## src/rtl/sun_pll_lock_ctrl.sv

```systemverilog
// -----------------------------------------------------------------------------
// sun_pll_lock_ctrl
//
// Power-up sequencer and frequency lock detector for SUN_PLL. The block runs
// entirely on the reference clock. It raises PWRUP_1V8, waits a settle time,
// and then counts both edges of the prescaled feedback clock FB_DIV in
// fixed-length measurement windows. LOCKED is reported after LOCK_WIN
// consecutive in-tolerance windows. FAIL is reported after TIMEOUT_WIN bad
// windows without lock.
//
// Optional feature macro: SUN_PLL_LOCK_AUTORETRY_EN
//   When defined, FAIL keeps PWRUP_1V8 low for SETTLE_CYC cycles and then
//   re-enters power-up automatically. The 4th failure is sticky until EN=0.
//   When undefined, FAIL is terminal until EN=0.
//
// Ports
//   CK_REF     in   reference clock, the only clock of this block
//   RST        in   synchronous reset, active-high, has priority over EN
//   EN         in   PLL enable request (CK_REF domain)
//   FB_DIV     in   prescaled feedback clock, asynchronous to CK_REF
//   PWRUP_1V8  out  PLL power-up (registered)
//   LOCKED     out  PLL frequency locked (registered)
//   FAIL       out  lock timeout (registered)
// -----------------------------------------------------------------------------
module sun_pll_lock_ctrl #(
   parameter int SETTLE_CYC  = 256,
   parameter int WIN_CYC     = 512,
   parameter int FB_PRESCALE = 16,
   parameter int TOL         = 2,
   parameter int LOCK_WIN    = 4,
   parameter int TIMEOUT_WIN = 64
) (
   input  logic CK_REF,
   input  logic RST,
   input  logic EN,
   input  logic FB_DIV,
   output logic PWRUP_1V8,
   output logic LOCKED,
   output logic FAIL
);

   // Expected edge count per window (both edges of FB_DIV are counted).
   localparam int EXP_EDGES = 2 * WIN_CYC / FB_PRESCALE;
   localparam int SAT_EDGES = 2 * EXP_EDGES;
   localparam int LO_EDGES  = (EXP_EDGES > TOL) ? EXP_EDGES - TOL : 0;
   localparam int HI_EDGES  = (EXP_EDGES + TOL < SAT_EDGES) ? EXP_EDGES + TOL : SAT_EDGES;

   localparam int SETTLE_W = $clog2(SETTLE_CYC + 1);
   localparam int WIN_W    = $clog2(WIN_CYC + 1);
   localparam int EDGE_W   = $clog2(SAT_EDGES + 1);
   localparam int GOOD_W   = $clog2(LOCK_WIN + 1);
   localparam int TMO_W    = $clog2(TIMEOUT_WIN + 1);

   typedef enum logic [2:0] {
      ST_OFF,
      ST_PWRUP,
      ST_MEASURE,
      ST_LOCKED,
      ST_FAIL
   } state_t;

   state_t state, state_nxt;

   logic [SETTLE_W-1:0] settle_cnt, settle_nxt;
   logic [WIN_W-1:0]    win_cnt, win_nxt;
   logic [EDGE_W-1:0]   edge_cnt, edge_nxt;
   logic [GOOD_W-1:0]   good_run, good_nxt;
   logic [TMO_W-1:0]    timeout_cnt, timeout_nxt;

   logic pwrup_nxt, locked_nxt, fail_nxt;

`ifdef SUN_PLL_LOCK_AUTORETRY_EN
   logic [1:0] retry_cnt, retry_nxt;
   logic       fail_hold, fail_hold_nxt;
`endif

   // --------------------------------------------------------------------------
   // FB_DIV synchronizer and edge detector. A level change on FB_DIV shows up
   // as a one-cycle edge pulse that is counted on the 3rd CK_REF edge.
   // --------------------------------------------------------------------------
   logic fb_meta, fb_sync, fb_last;
   logic fb_edge;

   // NOTE: sequential state is written with non-blocking assignments only, so
   // every flop samples the values from before the clock edge.
   always_ff @(posedge CK_REF) begin
      if (RST) begin
         fb_meta <= 1'b0;
         fb_sync <= 1'b0;
         fb_last <= 1'b0;
      end else begin
         fb_meta <= FB_DIV;
         fb_sync <= fb_meta;
         fb_last <= fb_sync;
      end
   end

   assign fb_edge = fb_sync ^ fb_last;

   // --------------------------------------------------------------------------
   // Window evaluation. The edge seen in the last cycle of a window belongs to
   // that window, so the verdict uses the count including the current edge.
   // --------------------------------------------------------------------------
   logic              win_last;
   logic [EDGE_W-1:0] win_total;
   logic              win_good;
   logic [GOOD_W-1:0] good_inc;
   logic [TMO_W-1:0]  timeout_inc;

   assign win_last    = (win_cnt == WIN_W'(WIN_CYC - 1));
   assign win_total   = (edge_cnt == EDGE_W'(SAT_EDGES)) ? edge_cnt
                                                         : edge_cnt + EDGE_W'(fb_edge);
   assign win_good    = (win_total >= EDGE_W'(LO_EDGES)) && (win_total <= EDGE_W'(HI_EDGES));
   assign good_inc    = good_run + GOOD_W'(1);
   assign timeout_inc = timeout_cnt + TMO_W'(1);

   // --------------------------------------------------------------------------
   // Next-state and counter logic.
   // --------------------------------------------------------------------------
   always_comb begin
      // NOTE: every signal written here gets a default first, so no path can
      // leave one unassigned and infer a latch.
      state_nxt   = state;
      settle_nxt  = settle_cnt;
      win_nxt     = win_cnt;
      edge_nxt    = edge_cnt;
      good_nxt    = good_run;
      timeout_nxt = timeout_cnt;
`ifdef SUN_PLL_LOCK_AUTORETRY_EN
      retry_nxt     = retry_cnt;
      fail_hold_nxt = fail_hold;
`endif

      if (!EN) begin
         // Dropping EN wins over any window verdict in the same cycle.
         state_nxt   = ST_OFF;
         settle_nxt  = '0;
         win_nxt     = '0;
         edge_nxt    = '0;
         good_nxt    = '0;
         timeout_nxt = '0;
`ifdef SUN_PLL_LOCK_AUTORETRY_EN
         retry_nxt     = '0;
         fail_hold_nxt = 1'b0;
`endif
      end else begin
         case (state)
            ST_OFF: begin
               state_nxt  = ST_PWRUP;
               settle_nxt = '0;
            end

            ST_PWRUP: begin
               if (settle_cnt == SETTLE_W'(SETTLE_CYC - 1)) begin
                  state_nxt   = ST_MEASURE;
                  settle_nxt  = '0;
                  win_nxt     = '0;
                  edge_nxt    = '0;
                  good_nxt    = '0;
                  timeout_nxt = '0;
               end else begin
                  settle_nxt = settle_cnt + SETTLE_W'(1);
               end
            end

            ST_MEASURE, ST_LOCKED: begin
               if (win_last) begin
                  // Window counter wraps; the next window's first-cycle edge
                  // is added on top of zero.
                  win_nxt  = '0;
                  edge_nxt = '0;
                  if (state == ST_MEASURE) begin
                     if (win_good) begin
                        good_nxt = good_inc;
                        if (good_inc == GOOD_W'(LOCK_WIN)) begin
                           state_nxt = ST_LOCKED;
                        end
                     end else begin
                        good_nxt    = '0;
                        timeout_nxt = timeout_inc;
                        if (timeout_inc == TMO_W'(TIMEOUT_WIN)) begin
                           state_nxt  = ST_FAIL;
                           settle_nxt = '0;
`ifdef SUN_PLL_LOCK_AUTORETRY_EN
                           // Entries 1..3 retry; the 4th entry is sticky.
                           fail_hold_nxt = (retry_cnt == 2'd3);
                           if (retry_cnt != 2'd3) begin
                              retry_nxt = retry_cnt + 2'd1;
                           end
`endif
                        end
                     end
                  end else if (!win_good) begin
                     // Loss of lock: restart the lock search from scratch.
                     state_nxt   = ST_MEASURE;
                     good_nxt    = '0;
                     timeout_nxt = '0;
                  end
               end else begin
                  win_nxt  = win_cnt + WIN_W'(1);
                  edge_nxt = win_total;
               end
            end

            ST_FAIL: begin
`ifdef SUN_PLL_LOCK_AUTORETRY_EN
               if (!fail_hold) begin
                  if (settle_cnt == SETTLE_W'(SETTLE_CYC - 1)) begin
                     state_nxt  = ST_PWRUP;
                     settle_nxt = '0;
                  end else begin
                     settle_nxt = settle_cnt + SETTLE_W'(1);
                  end
               end
`else
               state_nxt = ST_FAIL;
`endif
            end

            default: begin
               state_nxt = ST_OFF;
            end
         endcase
      end

      // Outputs are registered copies decoded from the next state, so each
      // one changes on the same edge as the state it reflects.
      pwrup_nxt  = (state_nxt == ST_PWRUP) || (state_nxt == ST_MEASURE) ||
                   (state_nxt == ST_LOCKED);
      locked_nxt = (state_nxt == ST_LOCKED);
      fail_nxt   = (state_nxt == ST_FAIL);
   end

   // --------------------------------------------------------------------------
   // State, counter and output registers.
   // --------------------------------------------------------------------------
   always_ff @(posedge CK_REF) begin
      if (RST) begin
         state       <= ST_OFF;
         settle_cnt  <= '0;
         win_cnt     <= '0;
         edge_cnt    <= '0;
         good_run    <= '0;
         timeout_cnt <= '0;
         PWRUP_1V8   <= 1'b0;
         LOCKED      <= 1'b0;
         FAIL        <= 1'b0;
      end else begin
         state       <= state_nxt;
         settle_cnt  <= settle_nxt;
         win_cnt     <= win_nxt;
         edge_cnt    <= edge_nxt;
         good_run    <= good_nxt;
         timeout_cnt <= timeout_nxt;
         PWRUP_1V8   <= pwrup_nxt;
         LOCKED      <= locked_nxt;
         FAIL        <= fail_nxt;
      end
   end

`ifdef SUN_PLL_LOCK_AUTORETRY_EN
   always_ff @(posedge CK_REF) begin
      if (RST) begin
         retry_cnt <= '0;
         fail_hold <= 1'b0;
      end else begin
         retry_cnt <= retry_nxt;
         fail_hold <= fail_hold_nxt;
      end
   end
`endif

endmodule

```

## config.mk

```make
export PLATFORM = asap7
export DESIGN_NAME = sun_pll_lock_ctrl
export DESIGN_NICKNAME = d
export VERILOG_FILES = /design/src/rtl/sun_pll_lock_ctrl.sv
export SDC_FILE = /design/constraint.sdc
export NUM_CORES = 1
export LEC_CHECK = 0
export ABC_AREA = 1
export ABC_CLOCK_PERIOD_IN_PS = 310
export BUFFER_PORTS_ARGS = -buffer_cell BUFx4_ASAP7_75t_R
export CORE_UTILIZATION = 25
export CORNER = BC
export DETAILED_ROUTE_END_ITERATION = 6
export HOLD_SLACK_MARGIN = 3.0
export SYNTH_ARGS = -nofsm -noshare
export SYNTH_HDL_FRONTEND = slang
export SYNTH_SLANG_ARGS = --single-unit
```

## constraint.sdc

```tcl
# times in ps, capacitances in fF
create_clock -name CK_REF -period 310 [get_ports CK_REF]
set_input_delay 15.5 -clock CK_REF [delete_from_list [all_inputs] [get_ports CK_REF]]
set_output_delay 15.5 -clock CK_REF [all_outputs]
set_load 5 [all_outputs]
```

==> out/qor.yml, run 1 <==
status: "finished, final reports clean"
syn2layout_area_growth_pct: 10.6
maxCapViolations: 0
grt_overflow: 0
leakage_nw: 28.3
dp_hpwl_um: 507
final_cell_mix: "55 x INVx1, 45 x DFFHQNx1, 35 x NAND2x1, 29 x NOR2x1"
setup_viol: 0
worstMarginPinSlew_ps: 87.3
start_kind: "flip-flop"
grt_pass1_wl_mm: 1.14
yosys.area.top_type: "DFFHQNx1"
io_pins: 7
grt_max_degree: 23
crit_slowest_cell: "DFFHQNx1"
synth_top_cell_area_share: 0.308
gp_congestion: 0.496
grt_pass1_vias: 2645
via_per_inst: 5.88
via_count: 2715
cts_buffers: 5
async_flop_share: 0
synth.ff_latch_count: 45
cp_data_required_time_ps: 348
yosysSeqAreaShare: 0.308
drtPass1Iterations: 2
slew_viol_final: 0
port_buffers: 6
peakVddDrop_mv: 3.49
rows: 48
slowest_delay_ps: 50
die_area_sq_um: 226
synth_area_leaders: "DFFHQNx1 31%, AOI21x1 7.7%, NAND2x1 7.2%"
wl_um: 651
core_area_sq_um: 169
synth_cells: 353
post-route-util: 0.279
ys.warnings.count: 1
die_y_um: 15.0
skew_ps: 3.41
synth_nets: 357
yosysUniqueCellTypes: 29
fmax_mhz: 3480
die_w_um: 15.0
power_uw: 427
route.detailed.drc: 0
finalHoldViolCount: 0
h-tree-depth: 2
p_per_area_mw_per_mm2: 9070
wire_per_inst_um: 1.41
layout.nets: 369
timing.hold.ws_ps: 4.82
crit_chain: "NOR2x1, NAND2x1, NOR2x1, NAND2x1, OR4x1, NOR2x1, AOI21x1, NOR2x2, INVx4, NOR2x2, AO21x2, NOR2x2"
setup_tns_ps: 0
cts_setup_buffers: 0
grt_usage: 0.0376
syn_avg_cell_area_sq_um: 0.121
clock_sinks: 45
layout_commonest_cell: "INVx1"
start_util: 0.252
drt.antenna.violating_nets: 0
synth_flop_cell: "DFFHQNx1"
clkTransAtPathRegs_ps: 21
layout_min_cycle_time_ps: 287
drive_above_1_share: 0.246
rsz0062_at_grt: "false"
cts-hold-fix-buffers: 4
antenna_cells: 0
clock_latency_ps: 44
cts_buffer_depth: 2
synth_area_sq_um: 42.6
worst_ep_arrival_time_ps: 325
holdCritPathClass: "in -> reg"
n_fill_cell: 769
slew_headroom: 0.727
crit_fanout: 11
critical_path_class: "reg -> reg"
ctsRootBufferMaster: "BUFx4"
cp-end-kind: "flip-flop"
drtIter0Drc: 64
cts.repair.resized: 0
cts_tree: "built"
period_share: 0.927
## area by class of cell
class	instances	area (sq um)	area share
Inverter	59	2.68	0.0570
Tap cell	96	2.80	0.0594
Sequential cell	45	13.1	0.279
Multi-Input combinational cell	239	25.9	0.549
Clock buffer	7	1.18	0.0251
Timing Repair Buffer	15	1.34	0.0285
Clock inverter	1	0.117	0.00248
## Yosys cell counts (2+ instances only)
library cell / instances
INVx1: 55
DFFHQNx1: 45
NAND2x1: 35
NOR2x1: 29
AND2x2: 28
AOI21x1: 28
OAI21x1: 25
AO21x1: 18
AND3x1: 10
AO32x1: 10
BUFx2: 9
XOR2x2: 9
NAND3x1: 8
NOR2x2: 8
NOR3x1: 7
OA21x2: 7
NAND2x2: 4
OR4x1: 3
AND4x1: 2
AO21x2: 2
INVx2: 2
OA211x2: 2
## logic make-up after synthesis
| group | after synthesis | share of synthesized area |
|---|---|---|
| xor+xnor | 10 | 0.0377 |
| compound gates | 93 | 0.240 |
| simple gates | 136 | 0.329 |
| buf+inv | 69 | 0.0846 |
| flops | 45 | 0.308 |
## path summary, 6_finish.rpt
check / from / endpoint / slack [ps] / cells past startpoint
min: RST / fb_last / 5 / 4
max reg2reg: win_cnt[0] / timeout_cnt[1] / 23 / 12
max: win_cnt[0] / timeout_cnt[1] / 23 / 12
min reg2reg: fb_meta / fb_sync / 33 / 1
## metal layers
metal	GRT usage	vias to the layer above	routed length, um
M7	0	-	0
M6	0	0	0
M5	0.00670	0	8
M4	0.0122	12	28
M3	0.0782	70	335
M2	0.0843	1469	278
M1	-	1164	-
## power breakdown
part / total, mW / leakage (nW) / switching (mW) / internal, mW
registers: 0.220 / 7.41 / 0.00182 / 0.218
logic: 0.0187 / 19.8 / 0.0107 / 0.00792
clock network: 0.189 / 1.16 / 0.0824 / 0.106
total: 0.427 / 28.3 / 0.0949 / 0.332
## critical path: cells and delay by family, from the launching register on
family | cells | cell delay, ps
buffers and inverters | 1 | 11
AND/OR/NAND/NOR | 9 | 157
AO/OA/AOI/OAI | 2 | 59
flip-flops | 1 | 50
## state kept, by name, summed over array words and instances, names as in the netlist
register	count
FAIL	1
LOCKED	1
PWRUP_1V8	1
edge_cnt	8
fb_last	1
fb_meta	1
fb_sync	1
good_run	3
settle_cnt	9
state	2
timeout_cnt	7
win_cnt	10
## metrics by stage
step | worst slack, ps | cell area, sq um | std cells
3_3_place_gp | 23.6 | 45.5 | 450
6_report | 22.6 | 47.1 | 462
2_1_floorplan | 24.7 | 42.6 | 353
5_1_grt | 9.81 | 47.1 | 462
3_5_place_dp | 20.2 | 45.5 | 450
4_1_cts | 23.4 | 47.1 | 462
(Power assumes the default switching activity.)
==> inputs of run 2 (changes only) <==
Settings changed: BUFFER_PORTS_ARGS -buffer_cell BUFx4_ASAP7_75t_R to -buffer_cell BUFx2_ASAP7_75t_R, CORE_MARGIN from default to 2.
==> run 2 against run 1 <==
First-iteration DRC count fell by 27%; critical path type unchanged; core utilization grew 0.31 points; critical path depth is the same; routed wire length grew 0.77%; cell area is 1.4% lower; sequential share of layout area is 0.39 points higher; largest power group unchanged; global-route usage is 0.89 points lower; sequential power about the same; clock power shrank 29%; non-clock buffer count increased by 1; flip-flop and latch count unchanged.
==> out/qor.yml, run 2 (synthesis results as in run 1) <==
cts-hold-fix-buffers: 6
cp_data_required_time_ps: 345
grt_overflow: 0
via_count: 2708
final_area_sq_um: 46.4
wl_um: 656
antenna_cells: 0
io_pins: 7
drive_above_1_share: 0.246
ctsRootBufferMaster: "BUFx4"
cts_buffer_depth: 2
cts_tree: "built"
peakVddDrop_mv: 2.68
clock_sinks: 45
rsz0062_at_grt: "false"
h-tree-depth: 2
cts.repair.resized: 0
post-route-util: 0.282
power_uw: 373
rows: 47
cts_buffers: 5
cts_setup_buffers: 0
start_kind: "flip-flop"
route.detailed.drc: 0
finalHoldViolCount: 0
grt_pass1_wl_mm: 1.11
grt_pass1_vias: 2551
holdCritPathClass: "in -> reg"
critical_path_class: "reg -> reg"
via_per_inst: 5.89
gp_congestion: 0.538
setup_tns_ps: 0
slew_viol_final: 0
cp-end-kind: "flip-flop"
die_y_um: 17.0
drt.antenna.violating_nets: 0
clkTransAtPathRegs_ps: 21
start_util: 0.259
largest_register_ff_count: 10
skew_ps: 3.37
dp.cells: 447
p_per_area_mw_per_mm2: 8030
finalNonFillerCells: 460
die_w_um: 17.0
layout.nets: 370
final_cell_mix: "55 x INVx1, 45 x DFFHQNx1, 35 x NAND2x1, 29 x NOR2x1"
drtPass1Iterations: 3
maxCapViolations: 0
largest_register: "win_cnt"
status: "finished, final reports clean"
drtIter0Drc: 47
clock_latency_ps: 44
layout_min_cycle_time_ps: 293
period_share: 0.946
slew_headroom: 0.722
grt_usage: 0.0286
placedInstanceArea_sq_um: 45.2
port_buffers: 6
biggestRegsByFlops: "win_cnt (10), settle_cnt (9), edge_cnt (8)"
grt_max_degree: 23
setup_viol: 0
crit_fanout: 11
die_area_sq_um: 291
worstMarginPinSlew_ps: 88.9
leakage_nw: 27.6
core_area_sq_um: 164
layout_commonest_cell: "INVx1"
n_fill_cell: 741
wire_per_inst_um: 1.43
worst_ep_arrival_time_ps: 328
dp_hpwl_um: 503
syn2layout_area_growth_pct: 9.07
fmax_mhz: 3410
## run 2: cell count changes in the layout (fill, tap and decap cells not counted)
cell,delta
INVx3,+1
BUFx2,+8
BUFx4,-6
BUFx3,-1
INVx6,-1
BUFx24,-1
## run 2: critical path: stages (launching register included)
cell	delay, ps
DFFHQNx1	51
NOR2x1	17
NAND2x1	17
NOR2x1	13
NAND2x1	19
OR4x1	21
NOR2x1	17
AOI21x1	32
NOR2x2	27
INVx4	11
NOR2x2	21
AO21x2	28
NOR2x2	7
## run 2: cell type report
type	count	area, sq um	area share
Clock buffer	6	0.744	0.0160
Clock inverter	1	0.0729	0.00157
Inverter	59	2.68	0.0578
Multi-Input combinational cell	239	25.9	0.557
Sequential cell	45	13.1	0.283
Tap cell	94	2.74	0.0590
Timing Repair Buffer	16	1.22	0.0264
## run 2: per-stage QoR
| stage | hold WS [ps] | setup WS [ps] |
|---|---|---|
| floorplan | 10.7 | 24.7 |
| global placement | 25.6 | 21.3 |
| detailed placement | 25.9 | 17.5 |
| CTS | 4.50 | 18.5 |
| global route | 3.86 | 4.52 |
| finish | 6.27 | 16.7 |
## run 2: layer usage
metal	vias to the layer above	routed length, um	track usage
M1	1165	-	-
M3	70	304	0.0546
M4	9	53	0.0109
M6	0	0	0
M7	-	0	0
M2	1464	293	0.0681
M5	0	5	0.00507
## run 2: worst paths after layout
kind,cells past startpoint,endpoint,from,slack (ps)
min,4,fb_meta,FB_DIV,6
max,12,timeout_cnt[5],win_cnt[0],17
max reg2reg,12,timeout_cnt[5],win_cnt[0],17
min reg2reg,1,fb_sync,fb_meta,33
## run 2: report_power, final
group          internal (mW)  total, mW  leakage (nW)  switching, mW
clock                 0.0623      0.134         0.658         0.0718
combinational        0.00755     0.0185          19.5         0.0109
sequential             0.218      0.220          7.41        0.00186
==> inputs of run 3 (changes only) <==
==> constraint.sdc (replaced) <==
# times in ps, capacitances in fF
create_clock -name CK_REF -period 310 [get_ports CK_REF]
set_input_delay 31 -clock CK_REF [delete_from_list [all_inputs] [get_ports CK_REF]]
set_output_delay 31 -clock CK_REF [all_outputs]
set_load 5 [all_outputs]
==> run 3 against run 2 <==
Total power shrank 0.22%; cell area shrank 0.63%; non-clock buffer count decreased by 4; count of clock-buffer cells in the layout stayed put; first-iteration DRC count down 2.1%; maximum frequency is essentially flat; critical path type unchanged; hold slack worse by 1.6 ps; final cell count is 0.87% lower; clock skew hardly changed.
==> out/qor.yml, run 3 (synthesis results as in run 1) <==
status: "finished, final reports clean"
port_buffers: 6
skew_ps: 3.35
io_pins: 7
p_sw_frac: 0.227
fmax_mhz: 3410
whs_endpoint: "fb_last"
slew_headroom: 0.723
h-tree-depth: 2
leakage_nw: 27.4
antenna_cells: 0
core_area_sq_um: 164
rows: 47
layout_min_cycle_time_ps: 294
placedInstanceArea_sq_um: 45.2
grt_pass1_wl_mm: 1.11
power_switching_uw: 84.5
holdCritPathClass: "in -> reg"
layout_commonest_cell: "INVx1"
grt_usage: 0.0285
start_kind: "flip-flop"
setup_viol: 0
pwr-share-seq: 0.592
final_area_sq_um: 46.1
peakVddDrop_mv: 2.68
worstMarginPinSlew_ps: 88.8
grt_overflow: 0
cp-end-kind: "flip-flop"
drt.antenna.violating_nets: 0
layout.nets: 366
cts.repair.resized: 0
crit_fanout: 11
die_w_um: 17.0
p_per_area_mw_per_mm2: 8060
cts_tree: "built"
start_util: 0.259
largest_register_ff_count: 10
clkPwrFrac: 0.361
cts_buffers: 5
cp_data_required_time_ps: 345
clock_sinks: 45
worst_ep_arrival_time_ps: 329
grt_max_degree: 23
drtIter0Drc: 46
period_share: 0.947
hp-start: "RST"
via_count: 2711
r2r_slack_ps: 16
dp_hpwl_um: 503
maxCapViolations: 0
rr_worst_depth: 12
final_cell_mix: "55 x INVx1, 45 x DFFHQNx1, 35 x NAND2x1, 29 x NOR2x1"
finalHoldViolCount: 0
wire_per_inst_um: 1.44
syn2layout_area_growth_pct: 8.39
clkTransAtPathRegs_ps: 21
timing.rr.end: "timeout_cnt[5]"
slew_viol_final: 0
grt_pass1_vias: 2540
rsz0062_at_grt: "false"
largest_register: "win_cnt"
hold_path_depth: 3
wl_um: 656
ctsRootBufferMaster: "BUFx4"
n_fill_cell: 739
p_comb_frac: 0.047
route.detailed.drc: 0
biggestRegsByFlops: "win_cnt (10), settle_cnt (9), edge_cnt (8)"
r2r_start: "win_cnt[0]"
critical_path_class: "reg -> reg"
cts_buffer_depth: 2
die_area_sq_um: 291
setup_tns_ps: 0
intPower_uw: 287
die_y_um: 17.0
via_per_inst: 5.95
clock_latency_ps: 44
gp_congestion: 0.538
drive_above_1_share: 0.238
drtPass1Iterations: 3
[run 3: final cells by class]
class | count | area [sq um] | share of cell area
inverters | 59 | 2.68 | 0.0581
well taps | 94 | 2.74 | 0.0594
flip-flops and latches | 45 | 13.1 | 0.284
repair buffers | 12 | 0.933 | 0.0202
clock buffers | 6 | 0.744 | 0.0161
clock inverters | 1 | 0.0729 | 0.00158
multi-input cells | 239 | 25.9 | 0.560
[run 3: power by group through the flow]
stage                     clock [mW]  sequential (mW)  combinational [mW]
after floorplan                    0            0.228              0.0154
after global placement             0            0.229              0.0171
after detailed placement           0            0.229              0.0171
after CTS                      0.138            0.220              0.0177
after global routing           0.143            0.220              0.0185
final                          0.134            0.220              0.0176
[run 3: worst max path at each step]
stage / endpoint / from / cells after the start
after global routing: settle_cnt[0] / win_cnt[0] / 11
after global placement: timeout_cnt[5] / settle_cnt[0] / 14
after detailed placement: timeout_cnt[5] / settle_cnt[0] / 14
after CTS: timeout_cnt[5] / win_cnt[0] / 12
after floorplan: timeout_cnt[1] / settle_cnt[0] / 15
final: timeout_cnt[5] / win_cnt[0] / 12
[run 3: stage by stage]
step	setup WS, ps	hold WS (ps)	util	instances	power (mW)
after floorplan	24.7	26.2	-	353	0.243
after global placement	21.3	33.7	0.275	447	0.246
after detailed placement	17.5	33.3	0.275	447	0.246
after CTS	18.5	3.88	0.281	456	0.376
after global routing	4.52	3.19	0.281	456	0.382
final	16.5	4.67	0.281	456	0.372
[run 3: what timing repair did]
action,4_1_cts,5_1_grt
endpoints found under the hold margin,3,0
hold buffers,2,0
setup buffers,0,0
[run 3: per-layer routing]
metal,vias to the layer above,global-route usage,wire length [um]
M2,1462,0.0681,292
M3,83,0.0540,302
M5,0,0.00507,5
M6,0,0,0
M1,1157,-,-
M7,-,0,0
M4,9,0.0109,55
[run 3: worst max-delay path: stages (launching register included)]
cell and delay, ps:
DFFHQNx1 51, NOR2x1 17, NAND2x1 17, NOR2x1 13, NAND2x1 19, OR4x1 22, NOR2x1 17, AOI21x1 32
NOR2x2 26, INVx4 11, NOR2x2 21, AO21x2 28, NOR2x2 7
